### src/rtl/ime_sad_acc_pkg.sv
// Shared definitions for the IME SAD engine.
//   DEF_BIT_DEPTH : default pixel width
//   state_e       : input-side row FSM states
//   log2c         : ceiling log2, for deriving widths from parameters
package ime_sad_acc_pkg;

  localparam int unsigned DEF_BIT_DEPTH = 8;

  typedef enum logic [0:0] {
    StIdle = 1'b0,
    StAcc  = 1'b1
  } state_e;

  function automatic int unsigned log2c(input int unsigned v);
    int unsigned r;
    r = 0;
    for (int i = 0; i < 32; i++) begin
      if ((64'd1 << i) < 64'(v)) r = i + 1;
    end
    return r;
  endfunction

endpackage

### src/rtl/ime_sad_tree.sv
// Per-row absolute-difference and adder-tree front end (two register stages).
//   clk, rst           : clock, synchronous active-high reset
//   flush_i            : drops everything in flight (valid/first/last flags)
//   valid_i/first_i/last_i : row strobe and block position tags
//   cur_i, ref_i       : PIX_NUM packed pixels, pixel k at [k*BIT_DEPTH +: BIT_DEPTH]
//   valid_o/first_o/last_o : tags aligned with row_sum_o
//   row_sum_o          : sum of |cur - ref| over the row
//   busy_o             : a row is held in either stage
module ime_sad_tree
  import ime_sad_acc_pkg::*;
#(
  parameter int unsigned BIT_DEPTH = DEF_BIT_DEPTH,
  parameter int unsigned PIX_NUM   = 16,
  parameter int unsigned ROW_W     = BIT_DEPTH + log2c(PIX_NUM)
) (
  input  logic                         clk,
  input  logic                         rst,
  input  logic                         flush_i,
  input  logic                         valid_i,
  input  logic                         first_i,
  input  logic                         last_i,
  input  logic [PIX_NUM*BIT_DEPTH-1:0] cur_i,
  input  logic [PIX_NUM*BIT_DEPTH-1:0] ref_i,
  output logic                         valid_o,
  output logic                         first_o,
  output logic                         last_o,
  output logic                         busy_o,
  output logic [ROW_W-1:0]             row_sum_o
);

  // Difference formed one bit wider so the sign is never lost.
  function automatic logic [BIT_DEPTH-1:0] abs_diff(input logic [BIT_DEPTH-1:0] a,
                                                    input logic [BIT_DEPTH-1:0] b);
    logic [BIT_DEPTH:0] diff;
    diff = {1'b0, a} - {1'b0, b};
    return diff[BIT_DEPTH] ? -diff[BIT_DEPTH-1:0] : diff[BIT_DEPTH-1:0];
  endfunction

  // Pairwise reduction, halving the live width each level.
  function automatic logic [ROW_W-1:0] tree_sum(input logic [BIT_DEPTH-1:0] v [PIX_NUM]);
    logic [ROW_W-1:0] node [PIX_NUM];
    for (int k = 0; k < int'(PIX_NUM); k++) node[k] = ROW_W'(v[k]);
    for (int w = int'(PIX_NUM) / 2; w > 0; w = w / 2) begin
      for (int k = 0; k < w; k++) node[k] = node[2*k] + node[2*k+1];
    end
    return node[0];
  endfunction

  logic [BIT_DEPTH-1:0] abs_d [PIX_NUM];
  logic [BIT_DEPTH-1:0] abs_q [PIX_NUM];
  logic [ROW_W-1:0]     row_sum_d, row_sum_q;
  logic                 s1_valid_q, s1_first_q, s1_last_q;
  logic                 s2_valid_q, s2_first_q, s2_last_q;

  always_comb begin
    for (int k = 0; k < int'(PIX_NUM); k++) begin
      abs_d[k] = abs_diff(cur_i[k*BIT_DEPTH +: BIT_DEPTH], ref_i[k*BIT_DEPTH +: BIT_DEPTH]);
    end
  end

  always_comb begin
    row_sum_d = tree_sum(abs_q);
  end

  // Datapath needs no reset: the flags below qualify it.
  always_ff @(posedge clk) begin
    abs_q     <= abs_d;
    row_sum_q <= row_sum_d;
  end

  always_ff @(posedge clk) begin
    if (rst || flush_i) begin
      s1_valid_q <= 1'b0;
      s1_first_q <= 1'b0;
      s1_last_q  <= 1'b0;
      s2_valid_q <= 1'b0;
      s2_first_q <= 1'b0;
      s2_last_q  <= 1'b0;
    end else begin
      s1_valid_q <= valid_i;
      s1_first_q <= valid_i & first_i;
      s1_last_q  <= valid_i & last_i;
      s2_valid_q <= s1_valid_q;
      s2_first_q <= s1_first_q;
      s2_last_q  <= s1_last_q;
    end
  end

  assign valid_o   = s2_valid_q;
  assign first_o   = s2_first_q;
  assign last_o    = s2_last_q;
  assign busy_o    = s1_valid_q | s2_valid_q;
  assign row_sum_o = row_sum_q;

endmodule

### src/rtl/ime_sad_acc.sv
// Pipelined block SAD engine for integer motion estimation.
// One row per cycle in; ROW_NUM rows are accumulated into a block SAD.
//   clk, rst      : clock, synchronous active-high reset
//   clear_i       : abort the current block (in-flight rows are killed)
//   valid_i       : cur_i/ref_i carry a row
//   cur_i, ref_i  : packed pixels, pixel k at [k*BIT_DEPTH +: BIT_DEPTH]
//   thr_i         : early-termination threshold
//   sad_o         : last completed block SAD (held)
//   sad_valid_o   : one-cycle pulse when sad_o updates
//   early_term_o  : sticky, partial SAD of current block exceeded thr_i
//   busy_o        : block partially received or rows in flight
module ime_sad_acc
  import ime_sad_acc_pkg::*;
#(
  parameter int unsigned BIT_DEPTH = DEF_BIT_DEPTH,
  parameter int unsigned PIX_NUM   = 16,
  parameter int unsigned ROW_NUM   = 16,
  parameter int unsigned SAD_W     = BIT_DEPTH + log2c(PIX_NUM * ROW_NUM)
) (
  input  logic                         clk,
  input  logic                         rst,
  input  logic                         clear_i,
  input  logic                         valid_i,
  input  logic [PIX_NUM*BIT_DEPTH-1:0] cur_i,
  input  logic [PIX_NUM*BIT_DEPTH-1:0] ref_i,
  input  logic [SAD_W-1:0]             thr_i,
  output logic [SAD_W-1:0]             sad_o,
  output logic                         sad_valid_o,
  output logic                         early_term_o,
  output logic                         busy_o
);

  localparam int unsigned ROW_W = BIT_DEPTH + log2c(PIX_NUM);
  localparam int unsigned CNT_W = (ROW_NUM > 1) ? log2c(ROW_NUM) : 1;

  state_e           state_q, state_d;
  logic [CNT_W-1:0] cnt_q, cnt_d;
  logic             row_first, row_last;

  logic             t_valid, t_first, t_last, t_busy;
  logic [ROW_W-1:0] t_row_sum;

  logic [SAD_W-1:0] acc_q, acc_d;
  logic [SAD_W-1:0] sad_q, sad_d;
  logic             sad_valid_q, sad_valid_d;
  logic             early_q, early_d;
  logic             upd_q, upd_d;   // acc_q was written at the previous edge

  assign row_first = (cnt_q == '0);
  assign row_last  = (cnt_q == CNT_W'(ROW_NUM - 1));

  // Input-side row counter and FSM.
  always_comb begin
    state_d = state_q;
    cnt_d   = cnt_q;
    if (clear_i) begin
      state_d = StIdle;
      cnt_d   = '0;
    end else if (valid_i) begin
      if (row_last) begin
        state_d = StIdle;
        cnt_d   = '0;
      end else begin
        state_d = StAcc;
        cnt_d   = cnt_q + CNT_W'(1);
      end
    end
  end

  always_ff @(posedge clk) begin
    if (rst) begin
      state_q <= StIdle;
      cnt_q   <= '0;
    end else begin
      state_q <= state_d;
      cnt_q   <= cnt_d;
    end
  end

  ime_sad_tree #(
    .BIT_DEPTH (BIT_DEPTH),
    .PIX_NUM   (PIX_NUM),
    .ROW_W     (ROW_W)
  ) u_tree (
    .clk       (clk),
    .rst       (rst),
    .flush_i   (clear_i),
    .valid_i   (valid_i),
    .first_i   (row_first),
    .last_i    (row_last),
    .cur_i     (cur_i),
    .ref_i     (ref_i),
    .valid_o   (t_valid),
    .first_o   (t_first),
    .last_o    (t_last),
    .busy_o    (t_busy),
    .row_sum_o (t_row_sum)
  );

  // Accumulator, result register and early-termination flag.
  always_comb begin
    acc_d       = acc_q;
    sad_d       = sad_q;
    sad_valid_d = 1'b0;
    upd_d       = 1'b0;
    // Compare the registered acc so the flag lands one cycle after the update.
    early_d     = early_q | (upd_q & (acc_q > thr_i));
    if (t_valid) begin
      acc_d = t_first ? SAD_W'(t_row_sum) : acc_q + SAD_W'(t_row_sum);
      upd_d = 1'b1;
      if (t_first) early_d = 1'b0;
      if (t_last) begin
        sad_d       = acc_d;
        sad_valid_d = 1'b1;
      end
    end
    // Abort kills a completing block but leaves the previous result intact.
    if (clear_i) begin
      acc_d       = acc_q;
      sad_d       = sad_q;
      sad_valid_d = 1'b0;
      upd_d       = 1'b0;
      early_d     = 1'b0;
    end
  end

  always_ff @(posedge clk) begin
    if (rst) begin
      acc_q       <= '0;
      sad_q       <= '0;
      sad_valid_q <= 1'b0;
      upd_q       <= 1'b0;
      early_q     <= 1'b0;
    end else begin
      acc_q       <= acc_d;
      sad_q       <= sad_d;
      sad_valid_q <= sad_valid_d;
      upd_q       <= upd_d;
      early_q     <= early_d;
    end
  end

  assign sad_o        = sad_q;
  assign sad_valid_o  = sad_valid_q;
  assign early_term_o = early_q;
  assign busy_o       = (state_q == StAcc) | t_busy;

endmodule

### config.mk
export PLATFORM = ihp-sg13g2
export DESIGN_NAME = ime_sad_acc
export DESIGN_NICKNAME = d
export VERILOG_FILES = /design/src/rtl/ime_sad_acc_pkg.sv /design/src/rtl/ime_sad_tree.sv /design/src/rtl/ime_sad_acc.sv
export SDC_FILE = /design/constraint.sdc
export NUM_CORES = 1
export LEC_CHECK = 0
export BUFFER_PORTS_ARGS = -buffer_cell sg13g2_buf_2
export CORE_MARGIN = 20
export CORE_UTILIZATION = 45
export CTS_CLUSTER_SIZE = 6
export DETAILED_ROUTE_END_ITERATION = 12
export GPL_TIMING_DRIVEN = 0
export PLACE_DENSITY_LB_ADDON = 0.1
export SYNTH_ARGS = -nofsm -noshare
export SYNTH_HDL_FRONTEND = slang
export SYNTH_SLANG_ARGS = --single-unit
### constraint.sdc
create_clock -name clk -period 3.5 [get_ports clk]
set_input_delay 0.7 -clock clk [delete_from_list [all_inputs] [get_ports clk]]
set_output_delay 0.7 -clock clk [all_outputs]
set_load 0.01 [all_outputs]
Word-level counts from Yosys, hierarchy flattened

Index checks and enable logic that the tools add are counted.

Bitwise gates (word level): 8
Mux-type cells: 23
Order comparisons: 1
Equal/unequal tests: 1
Add/sub/neg operators: 49
Reduce and logical (&&, ||, !) cells: 6

Operators by type and width:

| cell                                                           | count |
|---|---|
| 8-bit by 8-bit subtractor with 9-bit output                    | 16 |
| 8-bit two-way mux                                              | 16 |
| 8-bit negator                                                  | 16 |
| 12-bit adder                                                   | 7 |
| 8-bit by 8-bit adder with 9-bit output                         | 8 |
| 16-bit by 12-bit adder with 16-bit output                      | 1 |
| 16-bit > comparator                                            | 1 |
| 16-bit two-way mux                                             | 1 |
| 1-bit two-way mux                                              | 5 |
| 4-bit by 1-bit adder with 4-bit output (second input constant) | 1 |
| 4-bit equality test (second input constant)                    | 1 |
| 4-bit logical NOT                                              | 1 |
| 4-bit two-way mux                                              | 1 |
| 1-bit bitwise AND                                              | 3 |
| 1-bit bitwise OR                                               | 3 |
| 3-bit AND reduction                                            | 1 |
| 3-bit OR reduction                                             | 1 |
| 1-bit inverter                                                 | 2 |
| 2-bit AND reduction                                            | 1 |
| 2-bit OR reduction                                             | 1 |
| 1-bit logical OR                                               | 1 |

Output and inout port bits: 19
Bits in registers: 186

Depth between registers and ports, before layout

Gate-level depths: netlist of the first run.

Word-level depth: 5
Mapped depth: 28
Depth with buffers taken out: 18

Cells and area by module

From an unflattened synthesis of the first run, not the netlist that was laid out.

Cells, all modules: 2,797
Area total of the unflattened synthesis: 35,024.8 µm²

Modules (own cells, without submodules):

| module       | sequential area each (µm²) | cells an instance | instances | area each (µm²) |
|---|---|---|---|---|
| ime_sad_tree | 7,152.4                    | 2,348             | 1         | 29,155.6 |
| ime_sad_acc  | 1,959.6                    | 449               | 1         | 5,869.1 |

Worst setup path before layout of the first run

OpenSTA, ideal clock, no wires.

Path type: flip-flop to flip-flop
Start: reg u_tree.abs_q[25] in the netlist's numbering
End: reg u_tree.row_sum_q[11] (netlist: u_tree.row_sum_o[11])
Buffers on the path: 8
Clock period less this slack: 3,027 ps
Stages on the path, launching flop included: 27
Library setup time: 124 ps
Required time: 3,376 ps
Setup slack: 473 ps
Arrival: 2,903 ps
Cell sequence: dfrbpq_1 > buf_2 > a22oi_1 > buf_2 > or3_1 > buf_1 > a22oi_1 > buf_2 > nor4_1 > nor4_1 > a22oi_1 > buf_2 > nor3_1 > o21ai_1 > buf_2 > a21oi_1 > buf_2 > nand4_1 > a21oi_2 > nor3_2 > or4_1 > nand3_1 > buf_4 > a221oi_1 > nor2_2 > o21ai_1 > or4_1

Longest elaborated chain between the ends: 4

RTL lines:

| item                                   | line               | source |
|---|---|---|
| from (decl)                            | ime_sad_tree.sv:50 | `logic [BIT_DEPTH-1:0] abs_q [PIX_NUM];` |
| from (signal assigned)                 | ime_sad_tree.sv:67 | `abs_q <= abs_d;` |
| 8-bit by 8-bit adder with 9-bit output | ime_sad_tree.sv:44 | `for (int k = 0; k < w; k++) node[k] = node[2*k] + node[2*k+1];` |
| 12-bit adder (3 in a row)              | ime_sad_tree.sv:44 |  |
| via u_tree.row_sum_d[11]               | ime_sad_tree.sv:51 | `logic [ROW_W-1:0] row_sum_d, row_sum_q;` |
| to (signal assigned)                   | ime_sad_tree.sv:68 | `row_sum_q <= row_sum_d;` |
| to (decl)                              | ime_sad_tree.sv:51 |  |

The timed path passes the listed nets, and every way through them passes these cells.
A chain may end at the register's enable or synchronous reset.

Worst setup path in the final report of the first run

Start: reg u_tree.abs_q[65] in the netlist's numbering
End: reg u_tree.row_sum_q[9] (netlist: u_tree.row_sum_o[9])

Same word-level chain as after synthesis.

==> summary.md, run 1 <==
| Metric | Value |
|---|---|
| Worst setup margin | 0.118 ns |
| Number of cells on the worst hold path | 1 |
| Multi-input logic area | 24200 um^2 |
| Worst EP required | 3.67 ns |
| Cell Rows | 74 |
| # Taps | 0 |
| Finished Layout Cells | 3499 |
| Core footprint | 79200 um^2 |
| Slew HR | 0.845 |
| Final critical-path share of the clock period | 0.966 |
| Die width | 324 um |
| GR Overflow Total | 0 |
| Cell taking the most area after synthesis | dfrbpq_1 |
| Fmax achieved | 296 MHz |
| Detailed Route Iter0 Violations | 1026 |
| R2r endpoint | u_tree.row_sum_o[9] |
| DR vias/cell | 5.70 |
| Worst reg2reg path startpoint | u_tree.abs_q[65] |
| Ant. Diodes | 0 |
| Crit path launch type | flop |
| Max-fanout violation count | 1 |
| Post-DP HPWL | 61.4 mm |
| Vias in the first global route | 19100 |
| Hold_buf cts | 0 |
| Synth top area share | 0.251 |
| WS Path Type | flop to flop |
| Buffers on Ports | 218 |
| Status | complete, but fails checks |
| Largest net degree at the start of global routing | 17 |
| Critical path arrival | 3.55 ns |
| Violated checks | fanout limit |
| Synthesized cell area | 36200 um^2 |
| GRT Overall Usage | 0.0890 |
| R2r setup slk | 0.12 ns |
| CTS H-Tree Depth | 5 |
| GP Congestion | 0.547 |
| Final hold vios | 0 |
| Register area share after synthesis | 0.251 |
| Synth warn | 1 |
| Die area | 105000 um^2 |
| Mean Syn Cell Area | 12.3 um^2 |
| Clk pin slew, worst setup/hold paths | 0.02 ns |
| RSZ-0062 raised after global routing | true |
| DR pass1 iterations | 4 |
| Syn Inst Count | 2953 |
| R2R depth | 25 |
| Post-route ant nets | 0 |
| Skew final | 0.00608 ns |
| Area growth syn-to-layout | 17.8% |
| Synthesis-stage register bit count | 186 |
| Initial Util | 0.458 |
| Routed via count | 20000 |
| Worst hold start | u_tree.s1_last_q |
| Period minus WS final | 3.38 ns |
| Sink Count | 186 |
| Initial antenna violation count | 0 |
| Proportion of layout cells with a drive suffix above 1 | 0.102 |
| Max Root-Sink Buffers | 3 |
| DR DRC count | 0 |
| Die height | 324 um |
| CTS Root Cell | buf_16 |
| Synth unique cells | 35 |
| FF+latch area | 9120 um^2 |
| Slew Limit Fails | 0 |
| Io pins | 295 |
| First-pass GRT wire length | 114 mm |
| MaxCap Viol Count | 0 |
| CTS tree | done |
| Sink of the worst hold path | u_tree.last_o |
| Fillers | 4694 |
| Final net count | 3771 |
| Avg WL per Cell | 21.0 um |
| Pre-CTS setup slack | -0.170 ns |
| Final wirelength | 73.5 mm |
| Hold/Removal Path Class | flop to flop |
| Crit end category | flop |
| Placed insts | 3377 |
| Worst-Skew Late Latency | 0.30 ns |
| TritonCTS buffer count | 49 |
| Final Setup Violations | 0 |
| CP max FO | 6 |
| Area contributors post-synth | dfrbpq_1 25%, xnor2_1 14%, o21ai_1 7.2% |
| Slew @ Worst Pin | 0.390 ns |
## cells by family after synthesis
| family | after synthesis | synth area share |
|---|---|---|
| AOI/OAI and AO/OA | 675 | 0.185 |
| other | 1 | 0.000200 |
| DFF | 186 | 0.251 |
| muxes | 32 | 0.0160 |
| xor gates and xnor gates | 463 | 0.185 |
| and+or+nand+nor | 1162 | 0.277 |
| buffers and inverters | 434 | 0.0847 |
## critical path: stages (launching register included)
cell and delay, ns:
dfrbpq_1 0.19, buf_8 0.08, xor2_1 0.11, xnor2_1 0.11, buf_2 0.11, xor2_1 0.12
xnor2_1 0.16, buf_2 0.15, a21oi_2 0.08, o21ai_1 0.16, a221oi_1 0.10, buf_2 0.11
o21ai_1 0.16, nand4_1 0.21, nand3_1 0.12, buf_8 0.10, nand3_1 0.10, nand3_1 0.09
buf_4 0.11, nor3_1 0.03, or3_1 0.15, buf_2 0.09, a221oi_1 0.22, nor2_2 0.13
o21ai_1 0.15, xnor2_1 0.11
## cells in the final DEF, fill, tap and decap left out, types with 5 or more instances in the layout
cell type  Yosys  routed
buf_1        288     354
xnor2_1      344     344
nor2_1       311     309
o21ai_1      289     289
buf_2         28     263
nand2_1      214     213
a21oi_1      211     207
tiehi          1     186
dfrbpq_1     186     181
nand2b_1     127     127
xor2_1       119     119
inv_1        111     117
nor2b_1      101     101
nand3_1       89      89
nor3_1        80      77
a21o_1        69      69
a22oi_1       67      67
and2_1        56      56
buf_16         0      49
or2_1         43      43
a221oi_1      37      37
mux2_1        32      32
or3_1         31      31
nand4_1       31      31
and3_1        27      27
nor4_1        23      15
nand3b_1      13      13
nor4_2         3      11
buf_4          3       7
a21oi_2        2       6
and4_1         5       5
nor2_2         3       5
dfrbpq_2       0       5
## stage by stage
| step | TNS [ns] | hold WS (ns) | area (um^2) | utilization |
|---|---|---|---|---|
| global placement | -0.185 | 0.249 | 39600 | 0.499 |
| CTS | 0 | 0.259 | 42000 | 0.531 |
| finish | 0 | 0.260 | 42700 | 0.539 |
| detailed placement | -0.448 | 0.254 | 39700 | 0.501 |
| global route | -0.378 | 0.269 | 42700 | 0.539 |
| floorplan | 0 | 0.244 | 37600 | - |
## cell usage after synthesis
library cell  count
and3_1           27
nand3b_1         13
xor2_1          119
nor4_1           23
nor4_2            3
dfrbpq_1        186
xnor2_1         344
mux2_1           32
or4_1             4
nand2_1         214
buf_1           288
nor3_1           80
a22oi_1          67
a21oi_1         211
o21ai_1         289
or2_1            43
nand2b_1        127
inv_2             1
nor3_2            1
a21oi_2           2
tiehi             1
buf_2            28
nand3_1          89
and4_1            5
nor2_2            3
inv_1           111
and2_1           56
a21o_1           69
nor2_1          311
buf_4             3
nor2b_1         101
buf_8             3
nand4_1          31
or3_1            31
a221oi_1         37
## how the worst max path moves through the flow
stage / to / start / cells past startpoint / slack [ns]
floorplan: u_tree.row_sum_o[11] / u_tree.abs_q[25] / 26 / 0.47
global placement: u_tree.row_sum_o[11] / u_tree.abs_q[89] / 21 / -0.08
detailed placement: u_tree.row_sum_o[11] / u_tree.abs_q[89] / 21 / -0.17
CTS: u_tree.row_sum_o[11] / u_tree.abs_q[89] / 24 / 0.003
global route: u_tree.row_sum_o[9] / u_tree.abs_q[65] / 25 / -0.11
finish: u_tree.row_sum_o[9] / u_tree.abs_q[65] / 25 / 0.12
## state kept, by name, summed over array words and instances (netlist names), 4 cells and up
| name | flops |
|---|---|
| u_tree.row_sum_o | 12 |
| u_tree.abs_q | 128 |
| sad_o | 16 |
| acc_q | 16 |
| cnt_q | 4 |
## repair_timing
action | 4_1_cts | 5_1_grt
pin swaps | 3 | 70
setup endpoints to repair | 4 | 4
gates resized for setup | 1 | 33
setup buffers | 5 | 67
## layer usage
metal	vias up	wire, um	share of wire	track usage
Metal1	10800	-	-	-
Metal4	2	2680	0.036	0.00188
Metal3	500	29400	0.40	0.132
Metal2	8653	41400	0.56	0.232
Metal5	-	28	0.00038	0
## cell type report
class | count | area share
multi-input cells | 2332 | 0.567
flip-flops and latches | 186 | 0.214
repair buffers | 310 | 0.0633
plain buffers | 318 | 0.0574
clock buffers | 49 | 0.0521
tie cells | 186 | 0.0316
inverters | 112 | 0.0143
clock inverters | 6 | 0.000765
Power of run 1 is left out: the tool's default activity adds up to more than one toggle a clock period on the data nets, which glitch-free logic cannot reach.
==> run 2, diff against run 1 <==
--- a/config.mk
+++ b/config.mk
@@ -11,6 +11,7 @@
 export CTS_CLUSTER_SIZE = 6
 export DETAILED_ROUTE_END_ITERATION = 12
 export GPL_TIMING_DRIVEN = 0
+export MAX_ROUTING_LAYER = Metal4
 export PLACE_DENSITY_LB_ADDON = 0.1
 export SYNTH_ARGS = -nofsm -noshare
 export SYNTH_HDL_FRONTEND = slang
==> summary.md, run 2 (synthesized netlist as in run 1, its figures left out) <==
| Metric | Value |
|---|---|
| Status | complete, but fails checks |
| Violated checks | fanout limit |
| Metal3 WL | 29.5 mm |
| Vias in the first global route | 19200 |
| Worst path max stage delay | 0.22 ns |
| Wl on Metal2 | 41.6 mm |
| DR DRC count | 0 |
| Final Setup Violations | 0 |
| Worst EP required | 3.67 ns |
| Grt Metal4 use | 0.00225 |
| Detailed Route Iter0 Violations | 1006 |
| Post-route ant nets | 0 |
| Final wirelength | 73.8 mm |
| Number of cells on the worst hold path | 1 |
| MaxCap Viol Count | 0 |
| Period minus WS final | 3.36 ns |
| # Taps | 0 |
| Final net count | 3776 |
| Global route hottest layer | Metal2 |
| Initial antenna violation count | 0 |
| Max Root-Sink Buffers | 3 |
| Top delay family on crit path | compound AO/OA/AOI/OAI gates |
| Hold/Removal Path Class | flop to flop |
| Crit path launch type | flop |
| Metal4 Wirelength | 2.66 mm |
| WS Path Type | flop to flop |
| Slew HR | 0.860 |
| Proportion of layout cells with a drive suffix above 1 | 0.102 |
| Leading cell type in the layout, fill and taps excluded | buf_1 |
| Worst-Skew Late Latency | 0.30 ns |
| Die area | 105000 um^2 |
| Avg WL per Cell | 21.1 um |
| DR pass1 iterations | 5 |
| Initial Util | 0.458 |
| Routed via count | 20000 |
| Core footprint | 79200 um^2 |
| Crit end category | flop |
| Critical path arrival | 3.52 ns |
| Placed cell area | 39700 um^2 |
| R2R depth | 25 |
| Worst path depth | 25 |
| Fmax achieved | 298 MHz |
| CTS H-Tree Depth | 5 |
| Clk pin slew, worst setup/hold paths | 0.02 ns |
| RSZ-0062 raised after global routing | true |
| Largest net degree at the start of global routing | 17 |
| Die height | 324 um |
| First-pass GRT wire length | 114 mm |
| Most frequent cells in the layout | 358 x buf_1, 344 x xnor2_1, 309 x nor2_1 |
| GR Layer Usage Metal3 | 0.133 |
| Sum Neg Setup Slack | 0 ns |
| Max-fanout violation count | 1 |
| Slew Limit Fails | 0 |
| Area growth syn-to-layout | 17.9% |
| Final critical-path share of the clock period | 0.959 |
| Buf+Inv Stages, Crit Path | 7 |
| TritonCTS buffer count | 49 |
| Max reg flops | 128 |
| Final hold vios | 0 |
| Reg with most FFs | u_tree.abs_q |
| Die width | 324 um |
| Slew @ Worst Pin | 0.351 ns |
| GR Layer Usage Metal2 | 0.231 |
| GRT Overall Usage | 0.123 |
| Io pins | 295 |
| Critical Path Most Common Cell | buf_2 |
| Post-DP HPWL | 61.4 mm |
| CP max FO | 6 |
| GP Congestion | 0.681 |
| GR Overflow Total | 0 |
| Post-route cell area | 42700 um^2 |
| Crit-path slowest cell | a221oi_1 |
| DR vias/cell | 5.71 |
| Ant. Diodes | 0 |
| CTS tree | done |
| Hold_buf cts | 0 |
| Skew final | 0.00815 ns |
| Buffers on Ports | 218 |
| CTS Root Cell | buf_16 |
| Cell Rows | 74 |
| Sink Count | 186 |
[run 2: cell count changes in the layout (fill, tap and decap cells not counted)]
cell and delta:
buf_1 +4, dfrbpq_2 +1, dfrbpq_1 -1, buf_2 +1
[run 2: cell type report]
cell class	instances	area, um^2
Buffer	318	2450
Clock buffer	49	2220
Clock inverter	6	32.7
Fill cell	4692	36500
Inverter	112	611
Multi-Input combinational cell	2332	24200
Sequential cell	186	9120
Tie cell	186	1350
Timing Repair Buffer	315	2740
[run 2: worst paths after layout]
path / start / end / slack (ns)
max reg2reg: u_tree.abs_q[65] / u_tree.row_sum_o[9] / 0.14
max: u_tree.abs_q[65] / u_tree.row_sum_o[9] / 0.14
min reg2reg: u_tree.s1_last_q / u_tree.last_o / 0.26
min: u_tree.s1_last_q / u_tree.last_o / 0.26
[run 2: layer usage]
layer | part of all wire | up-vias
Metal1 | - | 10800
Metal2 | 0.56 | 8686
Metal3 | 0.40 | 516
Metal4 | 0.036 | 0
Metal5 | 0 | -
[run 2: worst register-to-register path, stage delays in order (launching register included)]
cell	delay, ns
dfrbpq_1	0.19
buf_8	0.08
xor2_1	0.11
xnor2_1	0.11
buf_2	0.10
xor2_1	0.12
xnor2_1	0.16
buf_2	0.15
a21oi_2	0.08
o21ai_1	0.16
a221oi_1	0.10
buf_2	0.11
o21ai_1	0.15
nand4_1	0.20
nand3_1	0.11
buf_8	0.10
nand3_1	0.10
nand3_1	0.09
buf_4	0.11
nor3_1	0.04
or3_1	0.15
buf_2	0.09
a221oi_1	0.22
nor2_2	0.13
o21ai_1	0.15
xnor2_1	0.11
[run 2: timing repair]
item,4_1_cts,5_1_grt
endpoints found under the setup margin,4,4
pin swaps,3,69
setup buffers,5,72
cloned,0,0
resized for setup,1,34
[run 2: through the flow]
stage	utilization	hold slack, ns	std cells	setup slack (ns)
after floorplan	-	0.244	3138	0.473
after global placement	0.499	0.249	3356	-0.0778
after detailed placement	0.501	0.254	3377	-0.170
after CTS	0.531	0.259	3437	0.00293
after global routing	0.539	0.269	3504	-0.0922
final	0.539	0.258	3504	0.144
Power of run 2 is left out for the same reason.
